### src/rtl/mp_pkg.sv
// Shared types and constants for the mp_sequencer program sequencer:
// FSM states, opcodes, ALU function codes and instruction field positions.
package mp_pkg;

  typedef enum logic [1:0] {
    ST_IDLE  = 2'd0,
    ST_CLEAR = 2'd1,
    ST_FETCH = 2'd2,
    ST_EXEC  = 2'd3
  } state_t;

  typedef enum logic [2:0] {
    OP_NOP  = 3'b000,
    OP_LDI  = 3'b001,
    OP_ALU  = 3'b010,
    OP_JMP  = 3'b011,
    OP_JZ   = 3'b100,
    OP_HALT = 3'b101,
    OP_ILL6 = 3'b110,
    OP_ILL7 = 3'b111
  } opcode_t;

  localparam logic [2:0] FN_ADD   = 3'b000;
  localparam logic [2:0] FN_SUB   = 3'b001;
  localparam logic [2:0] FN_AND   = 3'b010;
  localparam logic [2:0] FN_OR    = 3'b011;
  localparam logic [2:0] FN_XOR   = 3'b100;
  localparam logic [2:0] FN_PASSB = 3'b101;
  localparam logic [2:0] FN_INC   = 3'b110;
  localparam logic [2:0] PASS_IMM = 3'b111;

  localparam int OP_MSB = 11;
  localparam int OP_LSB = 9;
  localparam int RD_MSB = 8;
  localparam int RD_LSB = 7;
  localparam int RS_MSB = 6;
  localparam int RS_LSB = 5;
  localparam int FN_MSB = 4;
  localparam int FN_LSB = 2;

  function automatic logic [3:0] onehot4(input logic [1:0] idx);
    logic [3:0] v;
    v = 4'b0000;
    v[idx] = 1'b1;
    return v;
  endfunction

endpackage

### src/rtl/mp_decode.sv
// Combinational instruction decoder: turns the held instruction into the
// datapath control bus and branch/halt/illegal flags, all gated by exec_en.
module mp_decode
  import mp_pkg::*;
(
  input  logic                i_exec_en,
  input  logic [OP_MSB:FN_LSB] i_ir,
  output logic [3:0]          o_ce,
  output logic [2:0]          o_w,
  output logic [1:0]          o_sel,
  output logic [2:0]          o_s,
  output logic                o_is_jmp,
  output logic                o_is_jz,
  output logic                o_is_halt,
  output logic                o_is_illegal
);

  opcode_t    w_op;
  logic [1:0] w_rd;
  logic [1:0] w_rs;
  logic [2:0] w_fn;

  assign w_op = opcode_t'(i_ir[OP_MSB:OP_LSB]);
  assign w_rd = i_ir[RD_MSB:RD_LSB];
  assign w_rs = i_ir[RS_MSB:RS_LSB];
  assign w_fn = i_ir[FN_MSB:FN_LSB];

  always_comb begin
    o_ce         = 4'b0000;
    o_w          = 3'b000;
    o_sel        = 2'b00;
    o_s          = 3'b000;
    o_is_jmp     = 1'b0;
    o_is_jz      = 1'b0;
    o_is_halt    = 1'b0;
    o_is_illegal = 1'b0;
    if (i_exec_en) begin
      case (w_op)
        OP_LDI: begin
          o_ce = onehot4(w_rd);
          o_w  = w_fn;
          o_s  = PASS_IMM;
        end
        OP_ALU: begin
          o_ce  = onehot4(w_rd);
          o_sel = w_rs;
          o_s   = w_fn;
        end
        OP_JMP:  o_is_jmp  = 1'b1;
        OP_JZ:   o_is_jz   = 1'b1;
        OP_HALT: o_is_halt = 1'b1;
        OP_ILL6, OP_ILL7: o_is_illegal = 1'b1;
        default: ;
      endcase
    end
  end

endmodule

### src/rtl/mp_sequencer.sv
// Program sequencer: IDLE -> CLEAR -> (FETCH -> EXEC)* until HALT or an
// illegal opcode. Control outputs are Moore, derived from state and ir only.
module mp_sequencer
  import mp_pkg::*;
#(
  parameter int PC_W = 4,
  parameter int IW   = 12
) (
  input  logic            clk,
  input  logic            reset,
  input  logic            start_i,
  input  logic [IW-1:0]   instr_i,
  input  logic            zero_i,
  output logic [PC_W-1:0] pc_o,
  output logic            clr_o,
  output logic [3:0]      ce_o,
  output logic [2:0]      w_o,
  output logic [1:0]      sel_o,
  output logic [2:0]      s_o,
  output logic            busy_o,
  output logic            done_o,
  output logic            err_o
);

  state_t          r_state;
  logic [PC_W-1:0] r_pc;
  logic [IW-1:0]   r_ir;
  logic            r_err;

  state_t          w_state_nxt;
  logic [PC_W-1:0] w_pc_nxt;
  logic            w_ir_load;
  logic            w_err_set;
  logic            w_err_clr;

  logic            w_exec;
  logic            w_is_jmp;
  logic            w_is_jz;
  logic            w_is_halt;
  logic            w_is_illegal;
  logic [PC_W-1:0] w_target;

  assign w_exec   = (r_state == ST_EXEC);
  assign w_target = r_ir[PC_W-1:0];

  mp_decode u_decode (
    .i_exec_en    (w_exec),
    .i_ir         (r_ir[OP_MSB:FN_LSB]),
    .o_ce         (ce_o),
    .o_w          (w_o),
    .o_sel        (sel_o),
    .o_s          (s_o),
    .o_is_jmp     (w_is_jmp),
    .o_is_jz      (w_is_jz),
    .o_is_halt    (w_is_halt),
    .o_is_illegal (w_is_illegal)
  );

  always_comb begin
    w_state_nxt = r_state;
    w_pc_nxt    = r_pc;
    w_ir_load   = 1'b0;
    w_err_set   = 1'b0;
    w_err_clr   = 1'b0;
    case (r_state)
      ST_IDLE: begin
        if (start_i) begin
          w_state_nxt = ST_CLEAR;
          w_pc_nxt    = '0;
          w_err_clr   = 1'b1;
        end
      end
      ST_CLEAR: w_state_nxt = ST_FETCH;
      ST_FETCH: begin
        w_ir_load   = 1'b1;
        w_state_nxt = ST_EXEC;
      end
      ST_EXEC: begin
        // HALT and illegal leave pc where it stopped for post-mortem
        if (w_is_halt) begin
          w_state_nxt = ST_IDLE;
        end else if (w_is_illegal) begin
          w_err_set   = 1'b1;
          w_state_nxt = ST_IDLE;
        end else if (w_is_jmp || (w_is_jz && zero_i)) begin
          w_pc_nxt    = w_target;
          w_state_nxt = ST_FETCH;
        end else begin
          w_pc_nxt    = r_pc + PC_W'(1);
          w_state_nxt = ST_FETCH;
        end
      end
      default: w_state_nxt = ST_IDLE;
    endcase
  end

  always_ff @(posedge clk or negedge reset) begin
    if (!reset) begin
      r_state <= ST_IDLE;
      r_pc    <= '0;
      r_ir    <= '0;
      r_err   <= 1'b0;
    end else begin
      r_state <= w_state_nxt;
      r_pc    <= w_pc_nxt;
      if (w_ir_load) r_ir <= instr_i;
      if (w_err_set) r_err <= 1'b1;
      else if (w_err_clr) r_err <= 1'b0;
    end
  end

  assign pc_o   = r_pc;
  assign clr_o  = (r_state == ST_CLEAR);
  assign busy_o = (r_state != ST_IDLE);
  assign done_o = w_is_halt;
  assign err_o  = r_err;

endmodule
### config.mk
export PLATFORM = ihp-sg13g2
export DESIGN_NAME = mp_sequencer
export DESIGN_NICKNAME = d
export VERILOG_FILES = /design/src/rtl/mp_pkg.sv /design/src/rtl/mp_decode.sv /design/src/rtl/mp_sequencer.sv
export SDC_FILE = /design/constraint.sdc
export NUM_CORES = 1
export LEC_CHECK = 0
export BUFFER_PORTS_ARGS = -buffer_cell sg13g2_buf_2
export CAP_MARGIN = 20
export CORE_MARGIN = 18
export CORE_UTILIZATION = 35
export DETAILED_ROUTE_END_ITERATION = 16
export PLACE_DENSITY = 0.62
export SLEW_MARGIN = 30
export SYNTH_ARGS = -nofsm -noshare
export SYNTH_HDL_FRONTEND = slang
export SYNTH_SLANG_ARGS = --single-unit
### constraint.sdc
create_clock -name clk -period 2.1 [get_ports clk]
set_input_delay 0.105 -clock clk [delete_from_list [all_inputs] [get_ports clk]]
set_output_delay 0.105 -clock clk [all_outputs]
set_load 0.02 [all_outputs]
==> results of run 1 <==
-- layer usage --
layer / share of wire / up-vias
Metal1: - / 467
Metal4: 0.015 / 0
Metal3: 0.39 / 8
Metal2: 0.59 / 414
Metal5: 0 / -
-- logic make-up (layout without fill, tap and decap cells) --
logic type / Yosys count / in the layout / synth area share
AND/OR/NAND/NOR: 56 / 56 / 0.2603
multiplexers: 13 / 13 / 0.1287
flip-flops: 19 / 19 / 0.5040
AO/OA/AOI/OAI: 15 / 15 / 0.08244
buffers and inverters: 6 / 48 / 0.02456
-- worst min-delay path by stage --
stage                     cells after the start        start  slack [ns]        to
final                                         3  instr_i[11]        0.08  r_ir[11]
after global routing                          3  instr_i[11]        0.08  r_ir[11]
after CTS                                     3  instr_i[11]        0.07  r_ir[11]
after detailed placement                      3  instr_i[11]        0.27  r_ir[11]
after global placement                        3  instr_i[11]        0.27  r_ir[11]
after floorplan                               0        reset        0.20     err_o
-- worst min-delay path, delay by kind of cell --
family	cells	cell delay (ns)
buffers and inverters	1	0.06
AOI/OAI and AO/OA	1	0.04
and+or+nand+nor	1	0.03
-- power by group --
| group | switching (mW) | internal (mW) |
|---|---|---|
| sequential | 0.115 | 0.730 |
| combinational | 0.297 | 0.295 |
| clock | 0.0805 | 0.0888 |
-- metrics by stage --
step / cell area (sq um) / setup slack, ns / utilization / total power [mW]
6_report: 2241 / 0.8413 / 0.4574 / 1.606
5_1_grt: 2241 / 0.7090 / 0.4574 / 1.717
4_1_cts: 2241 / 0.8305 / 0.4574 / 1.623
3_5_place_dp: 2163 / 1.014 / 0.4415 / 1.452
3_3_place_gp: 2163 / 1.007 / 0.4415 / 1.430
2_1_floorplan: 1847 / 1.162 / - / 1.270
-- placed cells by master, fill, tap and decap left out, types with 2 or more instances in the layout --
cell type	Yosys	routed
a21oi_1	6	6
a22oi_1	4	4
and2_1	12	12
buf_1	0	3
buf_2	1	35
buf_4	1	5
dfrbpq_1	19	19
inv_1	4	5
mux2_1	12	12
nand2_1	9	9
nand2b_1	5	5
nand3_1	4	4
nand4_1	2	2
nor2_1	12	12
nor2b_1	7	7
nor3_1	2	2
o21ai_1	3	3
-- final cells by class --
| cell class | count | area, sq um | share of cell area |
|---|---|---|---|
| clock buffer | 5 | 72.58 | 0.03239 |
| multi-input combinational | 84 | 870.9 | 0.3887 |
| timing repair buffer | 38 | 339.3 | 0.1514 |
| inverter | 4 | 21.77 | 0.009717 |
| clock inverter | 1 | 5.443 | 0.002429 |
| sequential | 19 | 930.8 | 0.4154 |
-- flip-flops by register name (all words and copies together) (netlist names) --
signal   cells
pc_o         4
err_o        1
r_ir        12
r_state      2
==> out/results.tsv, run 1 <==
metric	value	unit
Yosys top cell by area	dfrbpq_1	
Metal4 usage	0	
setup total negative slack	0	ns
synthesized cell area	1847	sq um
Filler Cell Count	304	
WS Path Type	flop to output port	
RSZ-0062 raised after global routing	no	
GR Overflow Total	0	
max-fanout violation count	0	
Commonest cells post-synth	dfrbpq_1 (19), and2_1 (12), mux2_1 (12), nor2_1 (12), nand2_1 (9)	
maxcap violations	0	
GRT Max-Usage Layer	Metal2	
clock slew at reported path FFs	0.04	ns
critical path's top delay family	simple AND/OR/NAND/NOR gates	
Max Slew Vio Count	0	
CP Cell Sequence	and2_2 -> nand2_2 -> a21oi_2 -> nor2b_1 -> nor2b_1 -> buf_2	
Critical Path AT	1.15	ns
Slew @ Worst Pin	0.3161	ns
H-tree depth	2	
count leader, synth	dfrbpq_1	
Crit path top cell by count	nor2b_1	
Worst path depth	6	
# placed instances	145	
Cell Count, Final, Fillers Out	151	
initial DRC count	40	
Rows	18	
CTS sink cnt	19	
worst setup path start	r_state[1]	
CP Capture Type	output port	
Initial Util	0.3770	
post-synthesis sequential area ratio	0.5040	
DRC viols	0	
RD Place Congestion	0.4746	
synth-to-layout area growth	21.32	%
WHS	0.07600	ns
pwr dens	716.7	nW/um^2
worst path required time	2.00	ns
Fin. Hold Viols	0	
peak per-stage delay on the critical path	0.26	ns
Final setup viols	0	
Final #Nets	168	
Worst Skew	0.003546	ns
final HPWL from detailed placement	3140	um
Metal2 usage	0.1325	
cts repair resizes	0	
Yosys reg bits	19	
Well Taps	0	
largest net degree at the start of global routing	9	
Max Fclk	0.7945	GHz
share of cells above drive strength 1	0.2980	
antenna-violating nets left	0	
Distinct cells, synth	22	
worst min path class	input port to flop	
Mapped Avg Cell Area	16.95	sq um
initial antenna violation count	0	
final period utilization	0.5994	
Post-CTS Setup Inserts	0	
Metal4 wire length	58	um
Worst slew margin	0.8739	
Worst Reg2Reg Path Length in Cells	3	
CP bufs+invs	1	
outcome	complete, no violations	
Ports	36	
final wirelength	3832	um
die area	11800	sq um
gr usage total	0.04746	
synth warn	1	
Worst-Skew Late Latency	0.19	ns
crit path capture	ce_o[0]	
Clock Tree Buf Depth	2	
Startpoint Class	flop	
Root Driver	buf_4	
main area contributors after synthesis	dfrbpq_1 (50%), mux2_1 (12%), and2_1 (5.9%), nor2_1 (4.7%), nand2_1 (3.5%)	
DR WL/cell	25.38	um
DR WL Metal3	1510	um
DIE HEIGHT	108.6	um
Period minus WS final	1.259	ns
share of the synthesized area in the top cell type	0.5040	
Slowest-stage cell, CP	dfrbpq_1	
origin of the critical flop-to-flop path	r_state[1]	
CP Max Fanout	8	
grt Metal3 use	0.06619	
Reg2Reg Setup Slack	1.00	ns
via count	889	
core outline area	4899	sq um
Synth Flop Type	dfrbpq_1	
Peak VDD IR	8.932	mV
WL Metal2	2264	um
global-route wire length before repair	6177	um
vias in the first global route	965	
Post-Synthesis Cells	109	
CTS tree	done	
Synthesized Nets	125	
chip width	108.6	um
Antenna diodes	0	
via/cell ratio	5.887	
Crit Reg-Reg Endpoint	r_ir[10]	
Post-CTS Hold Buffers	0	
P_leak	177.1	nW
port bufs	35	
drt pass-1 iters	4	
total CTS buffers	5	
No activity file was read; power rests on OpenSTA's default activity.
==> run 2: changes to the inputs <==
clock period = 1.25 ns   (was 2.1 ns; I/O delays follow)
==> run 2 against run 1 <==
Count of clock-buffer cells in the layout unchanged. Cell area up 1.9%. Cell count up 2.6%. Non-clock buffer count up 4. Sequential cell count unchanged. Sequential share of layout area down 0.63 points. Critical path depth unchanged. Wire length down 0.70%. Global-route usage down 0.051 points. Clock skew down 0.0027 ns. Via count down 0.45%. Hold slack worse by 0.041 ns.
==> out/results.tsv, run 2 (same netlist as run 1, synthesis figures left out) <==
metric	value	unit	change
outcome	complete, no violations		
DR WL Metal3	1508	um	-0.13%
CP Max Fanout	8		unchanged
Critical Path AT	1.07	ns	-0.08 ns
clock slew at reported path FFs	0.04	ns	about the same
RSZ-0062 raised after global routing	no		
Worst Skew	0.0008505	ns	-0.002695 ns
antenna-violating nets left	0		unchanged
synth-to-layout area growth	23.67	%	
Rows	18		unchanged
maxcap violations	0		unchanged
DRC viols	0		unchanged
Crit Reg-Reg Endpoint	pc_o[3]		
die area	11800	sq um	unchanged
WHS	0.03542	ns	-0.04058 ns
Worst Reg2Reg Path Length in Cells	5		+2
global-route wire length before repair	6004	um	-2.8%
core outline area	4899	sq um	unchanged
Slowest-stage cell, CP	dfrbpq_2		
H-tree depth	2		unchanged
footprint of the multi-input gates	880.0	sq um	+1.0%
Final #Nets	172		+2.4%
CTS tree	done		
Max Slew Vio Count	0		unchanged
via/cell ratio	5.710		-3.0%
GR Overflow Total	0		unchanged
Final setup viols	0		unchanged
crit path capture	ce_o[1]		
drt pass-1 iters	4		unchanged
port bufs	35		unchanged
Max Fclk	0.8844	GHz	
Post-CTS Hold Buffers	0		unchanged
peak per-stage delay on the critical path	0.23	ns	-0.03 ns
max reg flops	12		unchanged
FF+latch area	934.4	sq um	+0.39%
Metal4 wire length	29	um	-50%
Well Taps	0		unchanged
Worst path depth	6		unchanged
initial antenna violation count	0		unchanged
max-fanout violation count	0		unchanged
Fin. Hold Viols	0		unchanged
Ports	36		unchanged
WL Metal2	2267	um	+0.13%
final period utilization	0.9045		
setup total negative slack	0	ns	unchanged
pwr dens	1200	nW/um^2	+67%
initial DRC count	36		-10%
DR WL/cell	24.55	um	-3.3%
Filler Cell Count	307		+0.99%
total CTS buffers	5		unchanged
RD Place Congestion	0.4731		-0.32%
share of cells above drive strength 1	0.3226		+0.02457
origin of the critical flop-to-flop path	r_ir[10]		
critical path's top delay family	simple AND/OR/NAND/NOR gates		
Startpoint Class	flop		
final wirelength	3805	um	-0.70%
largest net degree at the start of global routing	9		unchanged
commonest non-fill, non-tap cell in the layout	buf_2		
Antenna diodes	0		unchanged
via count	885		-0.45%
final HPWL from detailed placement	3057	um	-2.6%
WS Path Type	flop to output port		
worst setup path start	r_state[1]		
gr usage total	0.04694		-0.0005149
worst path required time	1.19	ns	-0.81 ns
CP Cell Sequence	and2_2 -> nand2_2 -> a21oi_2 -> and2_1 -> nor2b_1 -> buf_2		
Reg2Reg Setup Slack	0.15	ns	-0.85 ns
fin util	0.4663		+0.008889
CP Capture Type	output port		
Period minus WS final	1.131	ns	
Worst slew margin	0.8588		-0.01513
largest register by flop count	r_ir		
vias in the first global route	917		-5.0%
DIE HEIGHT	108.6	um	unchanged
CP bufs+invs	1		unchanged
Clock Tree Buf Depth	2		unchanged
P_leak	173.1	nW	-2.2%
Worst-Skew Late Latency	0.18	ns	about the same
Initial Util	0.3770		unchanged
Root Driver	buf_4		
worst min path class	input port to flop		
CTS sink cnt	19		unchanged
chip width	108.6	um	unchanged
Peak VDD IR	8.064	mV	-9.7%
most frequent cells in the layout	buf_2 (36), dfrbpq_1 (17), nor2_1 (12), and2_1 (12), mux2_1 (12)		
Slew @ Worst Pin	0.3540	ns	+0.03795 ns
-- run 2: cell count changes in the layout (fill, tap and decap cells not counted), sizes merged --
cell | before | now
buf | 43 | 47
-- run 2: per-stage QoR --
| step | setup WS, ns | instances | area (sq um) | total power [mW] |
|---|---|---|---|---|
| CTS | 0.02507 | 152 | 2250 | 2.720 |
| global placement | 0.2298 | 146 | 2172 | 2.400 |
| detailed placement | 0.1785 | 146 | 2172 | 2.436 |
| finish | 0.1194 | 155 | 2284 | 2.742 |
| floorplan | 0.3548 | 109 | 1847 | 2.134 |
| global route | 0.005888 | 155 | 2284 | 2.926 |
-- run 2: what timing repair did --
| item | CTS | global route |
|---|---|---|
| resized for setup | 0 | 4 |
| setup endpoints to repair | 0 | 4 |
| setup buffers | 0 | 3 |
-- run 2: worst register-to-register path, stage delays in order, from the launching register on --
cell      delay, ns
dfrbpq_1       0.24
nor2b_1        0.10
a22oi_1        0.29
mux2_1         0.24
nand2_1        0.04
nand3_1        0.07
-- run 2: worst min path at each step --
stage / from / to / slack [ns] / cells past startpoint
2_1_floorplan: reset / err_o / 0.16 / 0
3_3_place_gp: instr_i[11] / r_ir[11] / 0.22 / 3
3_5_place_dp: instr_i[11] / r_ir[11] / 0.23 / 3
4_1_cts: instr_i[11] / r_ir[11] / 0.03 / 3
5_1_grt: instr_i[11] / r_ir[11] / 0.03 / 3
6_report: instr_i[11] / r_ir[11] / 0.04 / 3
-- run 2: cell type report --
| type | instances | share of cell area |
|---|---|---|
| clock buffer | 5 | 0.03177 |
| sequential | 19 | 0.4091 |
| inverter | 4 | 0.009531 |
| timing repair buffer | 42 | 0.1620 |
| multi-input combinational | 84 | 0.3852 |
| clock inverter | 1 | 0.002383 |
-- run 2: where the power goes --
part,internal [mW],switching (mW)
sequential,1.23,0.198
combinational,0.528,0.504
clock,0.149,0.131
-- run 2: metal layers --
layer   vias to the layer above  GRT usage  part of all wire
Metal1                      475          -                 -
Metal2                      402     0.1309              0.60
Metal3                        8    0.06559              0.40
Metal4                        0          0            0.0076
Metal5                        -          0                 0
==> run 3: changes to the inputs <==
CAP_MARGIN = unset   (was 20)
CORE_AREA = 18 18 81 84   (was unset)
CORE_MARGIN = unset   (was 18)
CORE_UTILIZATION = unset   (was 35)
DIE_AREA = 0 0 99 102   (was unset)
PLACE_DENSITY = 0.79   (was 0.62)
==> run 3 against run 2 <==
Fmax decreased by 1.2%. Via count increased by 4.4%. Global-route usage increased by 0.76 points. Count of clock-buffer cells in the layout unchanged. Critical endpoint is now ce_o[0].
==> out/results.tsv, run 3 (same netlist as run 1, synthesis figures left out) <==
metric	value	unit	change
Post-CTS Hold Buffers	0		unchanged
H-tree depth	2		unchanged
clock share of power	0.081		-0.021
final period utilization	0.9156		+0.01107
initial antenna violation count	0		unchanged
worst path required time	1.19	ns	about the same
Fin. Hold Viols	0		unchanged
RSZ-0062 raised after global routing	no		
Slew @ Worst Pin	0.3356	ns	-0.01845 ns
Slowest-stage cell, CP	dfrbpq_1		
CP Capture Type	output port		
port bufs	35		unchanged
clock slew at reported path FFs	0.06	ns	+0.02 ns
global-route wire length before repair	5896	um	-1.8%
DR WL Metal3	1389	um	-7.9%
Period minus WS final	1.144	ns	+0.01384 ns
critical path's top delay family	simple AND/OR/NAND/NOR gates		
synth-to-layout area growth	23.18	%	
Metal4 wire length	92	um	+220%
Worst Skew	0.006912	ns	+0.006061 ns
pwr dens	1187	nW/um^2	-1.1%
vias in the first global route	920		+0.33%
Peak VDD IR	6.962	mV	-14%
Antenna diodes	0		unchanged
gr usage total	0.05455		+0.007607
peak per-stage delay on the critical path	0.25	ns	+0.02 ns
Worst slew margin	0.8662		+0.007360
via/cell ratio	5.848		+2.4%
largest net degree at the start of global routing	9		unchanged
outcome	complete, no violations		
Cell Count, Final, Fillers Out	158		+1.9%
CP bufs+invs	1		unchanged
largest register by flop count	r_ir		
share of cells above drive strength 1	0.3101		-0.01245
Post-DP Area	2172	sq um	unchanged
setup total negative slack	0	ns	unchanged
maxcap violations	0		unchanged
post-placement setup slack	0.1766	ns	-0.001840 ns
most frequent cells in the layout	buf_2 (41), dfrbpq_1 (17), nor2_1 (12), and2_1 (12), mux2_1 (12)		
sw frac	0.3172		+0.01331
Root Driver	buf_2		
CTS tree	done		
final HPWL from detailed placement	2983	um	-2.4%
worst min path class	input port to flop		
initial DRC count	61		+69%
CTS sink cnt	19		unchanged
Psw	0.8568	mW	+2.8%
commonest non-fill, non-tap cell in the layout	buf_2		
P_leak	117.6	nW	-32%
combinational fraction of design power	0.397		+0.021
DRC viols	0		unchanged
max reg flops	12		unchanged
Initial Util	0.4606		+0.08360
Final setup viols	0		unchanged
part of the power in registers	0.522		about the same
Ports	36		unchanged
Reg2Reg Setup Slack	0.15	ns	about the same
DIE HEIGHT	102	um	-6.1%
max-fanout violation count	0		unchanged
Max Fclk	0.8738	GHz	-1.2%
PnR worst setup slack	0.1055	ns	-0.01384 ns
drt pass-1 iters	4		unchanged
top sig layer	Metal4		
DR WL/cell	24.60	um	+0.22%
RD Place Congestion	0.4782		+1.1%
WS Path Type	flop to output port		
core outline area	4010	sq um	-18%
# placed instances	146		unchanged
final wirelength	3887	um	+2.2%
Worst-Skew Late Latency	0.20	ns	+0.02 ns
antenna-violating nets left	0		unchanged
die area	10100	sq um	-14%
Critical Path AT	1.08	ns	about the same
CP Cell Sequence	nand2b_2 -> a21oi_2 -> nor2b_1 -> nor2b_1 -> buf_2		
Final Cell Area	2275	sq um	-0.40%
chip width	99	um	-8.9%
internal power	1.844	mW	-3.4%
WL Metal2	2404	um	+6.0%
Well Taps	0		unchanged
via count	924		+4.4%
Max Slew Vio Count	0		unchanged
Rows	17		-1
CP Max Fanout	8		unchanged
total CTS buffers	5		unchanged
Final #Nets	175		+1.7%
Filler Cell Count	239		-22%
Clock Tree Buf Depth	2		unchanged
Crit path top cell by count	nor2b_1		
Startpoint Class	flop		
GR Overflow Total	0		unchanged
run 3: cell count changes in the layout (fill, tap and decap cells not counted), sizes merged:
cell | previous run | this run
buf | 47 | 50
run 3: worst min-delay path, cell delays in order:
cell,delay [ns]
buf_2,0.06
nand2_1,0.03
o21ai_1,0.03
run 3: area by class of cell:
cell class | count | area, sq um | share of cell area
sequential | 19 | 934.4 | 0.4107
multi-input combinational | 84 | 876.4 | 0.3852
timing repair buffer | 45 | 391.9 | 0.1722
clock buffer | 5 | 45.36 | 0.01994
inverter | 4 | 21.77 | 0.009569
clock inverter | 1 | 5.443 | 0.002392
run 3: final timing paths:
path,to,depth (start not counted),start
min in group asynchronous,r_ir[7],1,reset
max in group asynchronous,pc_o[0],2,reset
min reg2reg,err_o,2,err_o
min,r_ir[11],3,instr_i[11]
max reg2reg,pc_o[3],5,r_ir[10]
max,ce_o[0],5,r_ir[10]
run 3: metal layers:
| layer | vias to the layer above | GRT usage |
|---|---|---|
| Metal4 | 0 | 0 |
| Metal2 | 417 | 0.1547 |
| Metal5 | - | 0 |
| Metal1 | 482 | - |
| Metal3 | 25 | 0.07209 |
run 3: power groups by stage:
| stage | registers [mW] | logic, mW | clock network [mW] |
|---|---|---|---|
| after global placement | 1.41 | 0.975 | 0 |
| final | 1.41 | 1.07 | 0.218 |
| after floorplan | 1.41 | 0.726 | 0 |
| after CTS | 1.42 | 1.02 | 0.214 |
| after detailed placement | 1.43 | 1.01 | 0 |
| after global routing | 1.45 | 1.18 | 0.244 |
run 3: what timing repair did:
item                                    in CTS  in global routing
setup buffers                                0                  6
gates resized for setup                      0                  3
endpoints found under the setup margin       0                  8
hold endpoints to repair                     0                  0
run 3: stage by stage:
| stage | power, mW | utilization | hold slack (ns) |
|---|---|---|---|
| 2_1_floorplan | 2.134 | - | 0.1581 |
| 3_3_place_gp | 2.386 | 0.5416 | 0.2223 |
| 3_5_place_dp | 2.438 | 0.5416 | 0.2250 |
| 4_1_cts | 2.648 | 0.5543 | 0.01900 |
| 5_1_grt | 2.867 | 0.5674 | 0.01022 |
| 6_report | 2.701 | 0.5674 | 0.01146 |
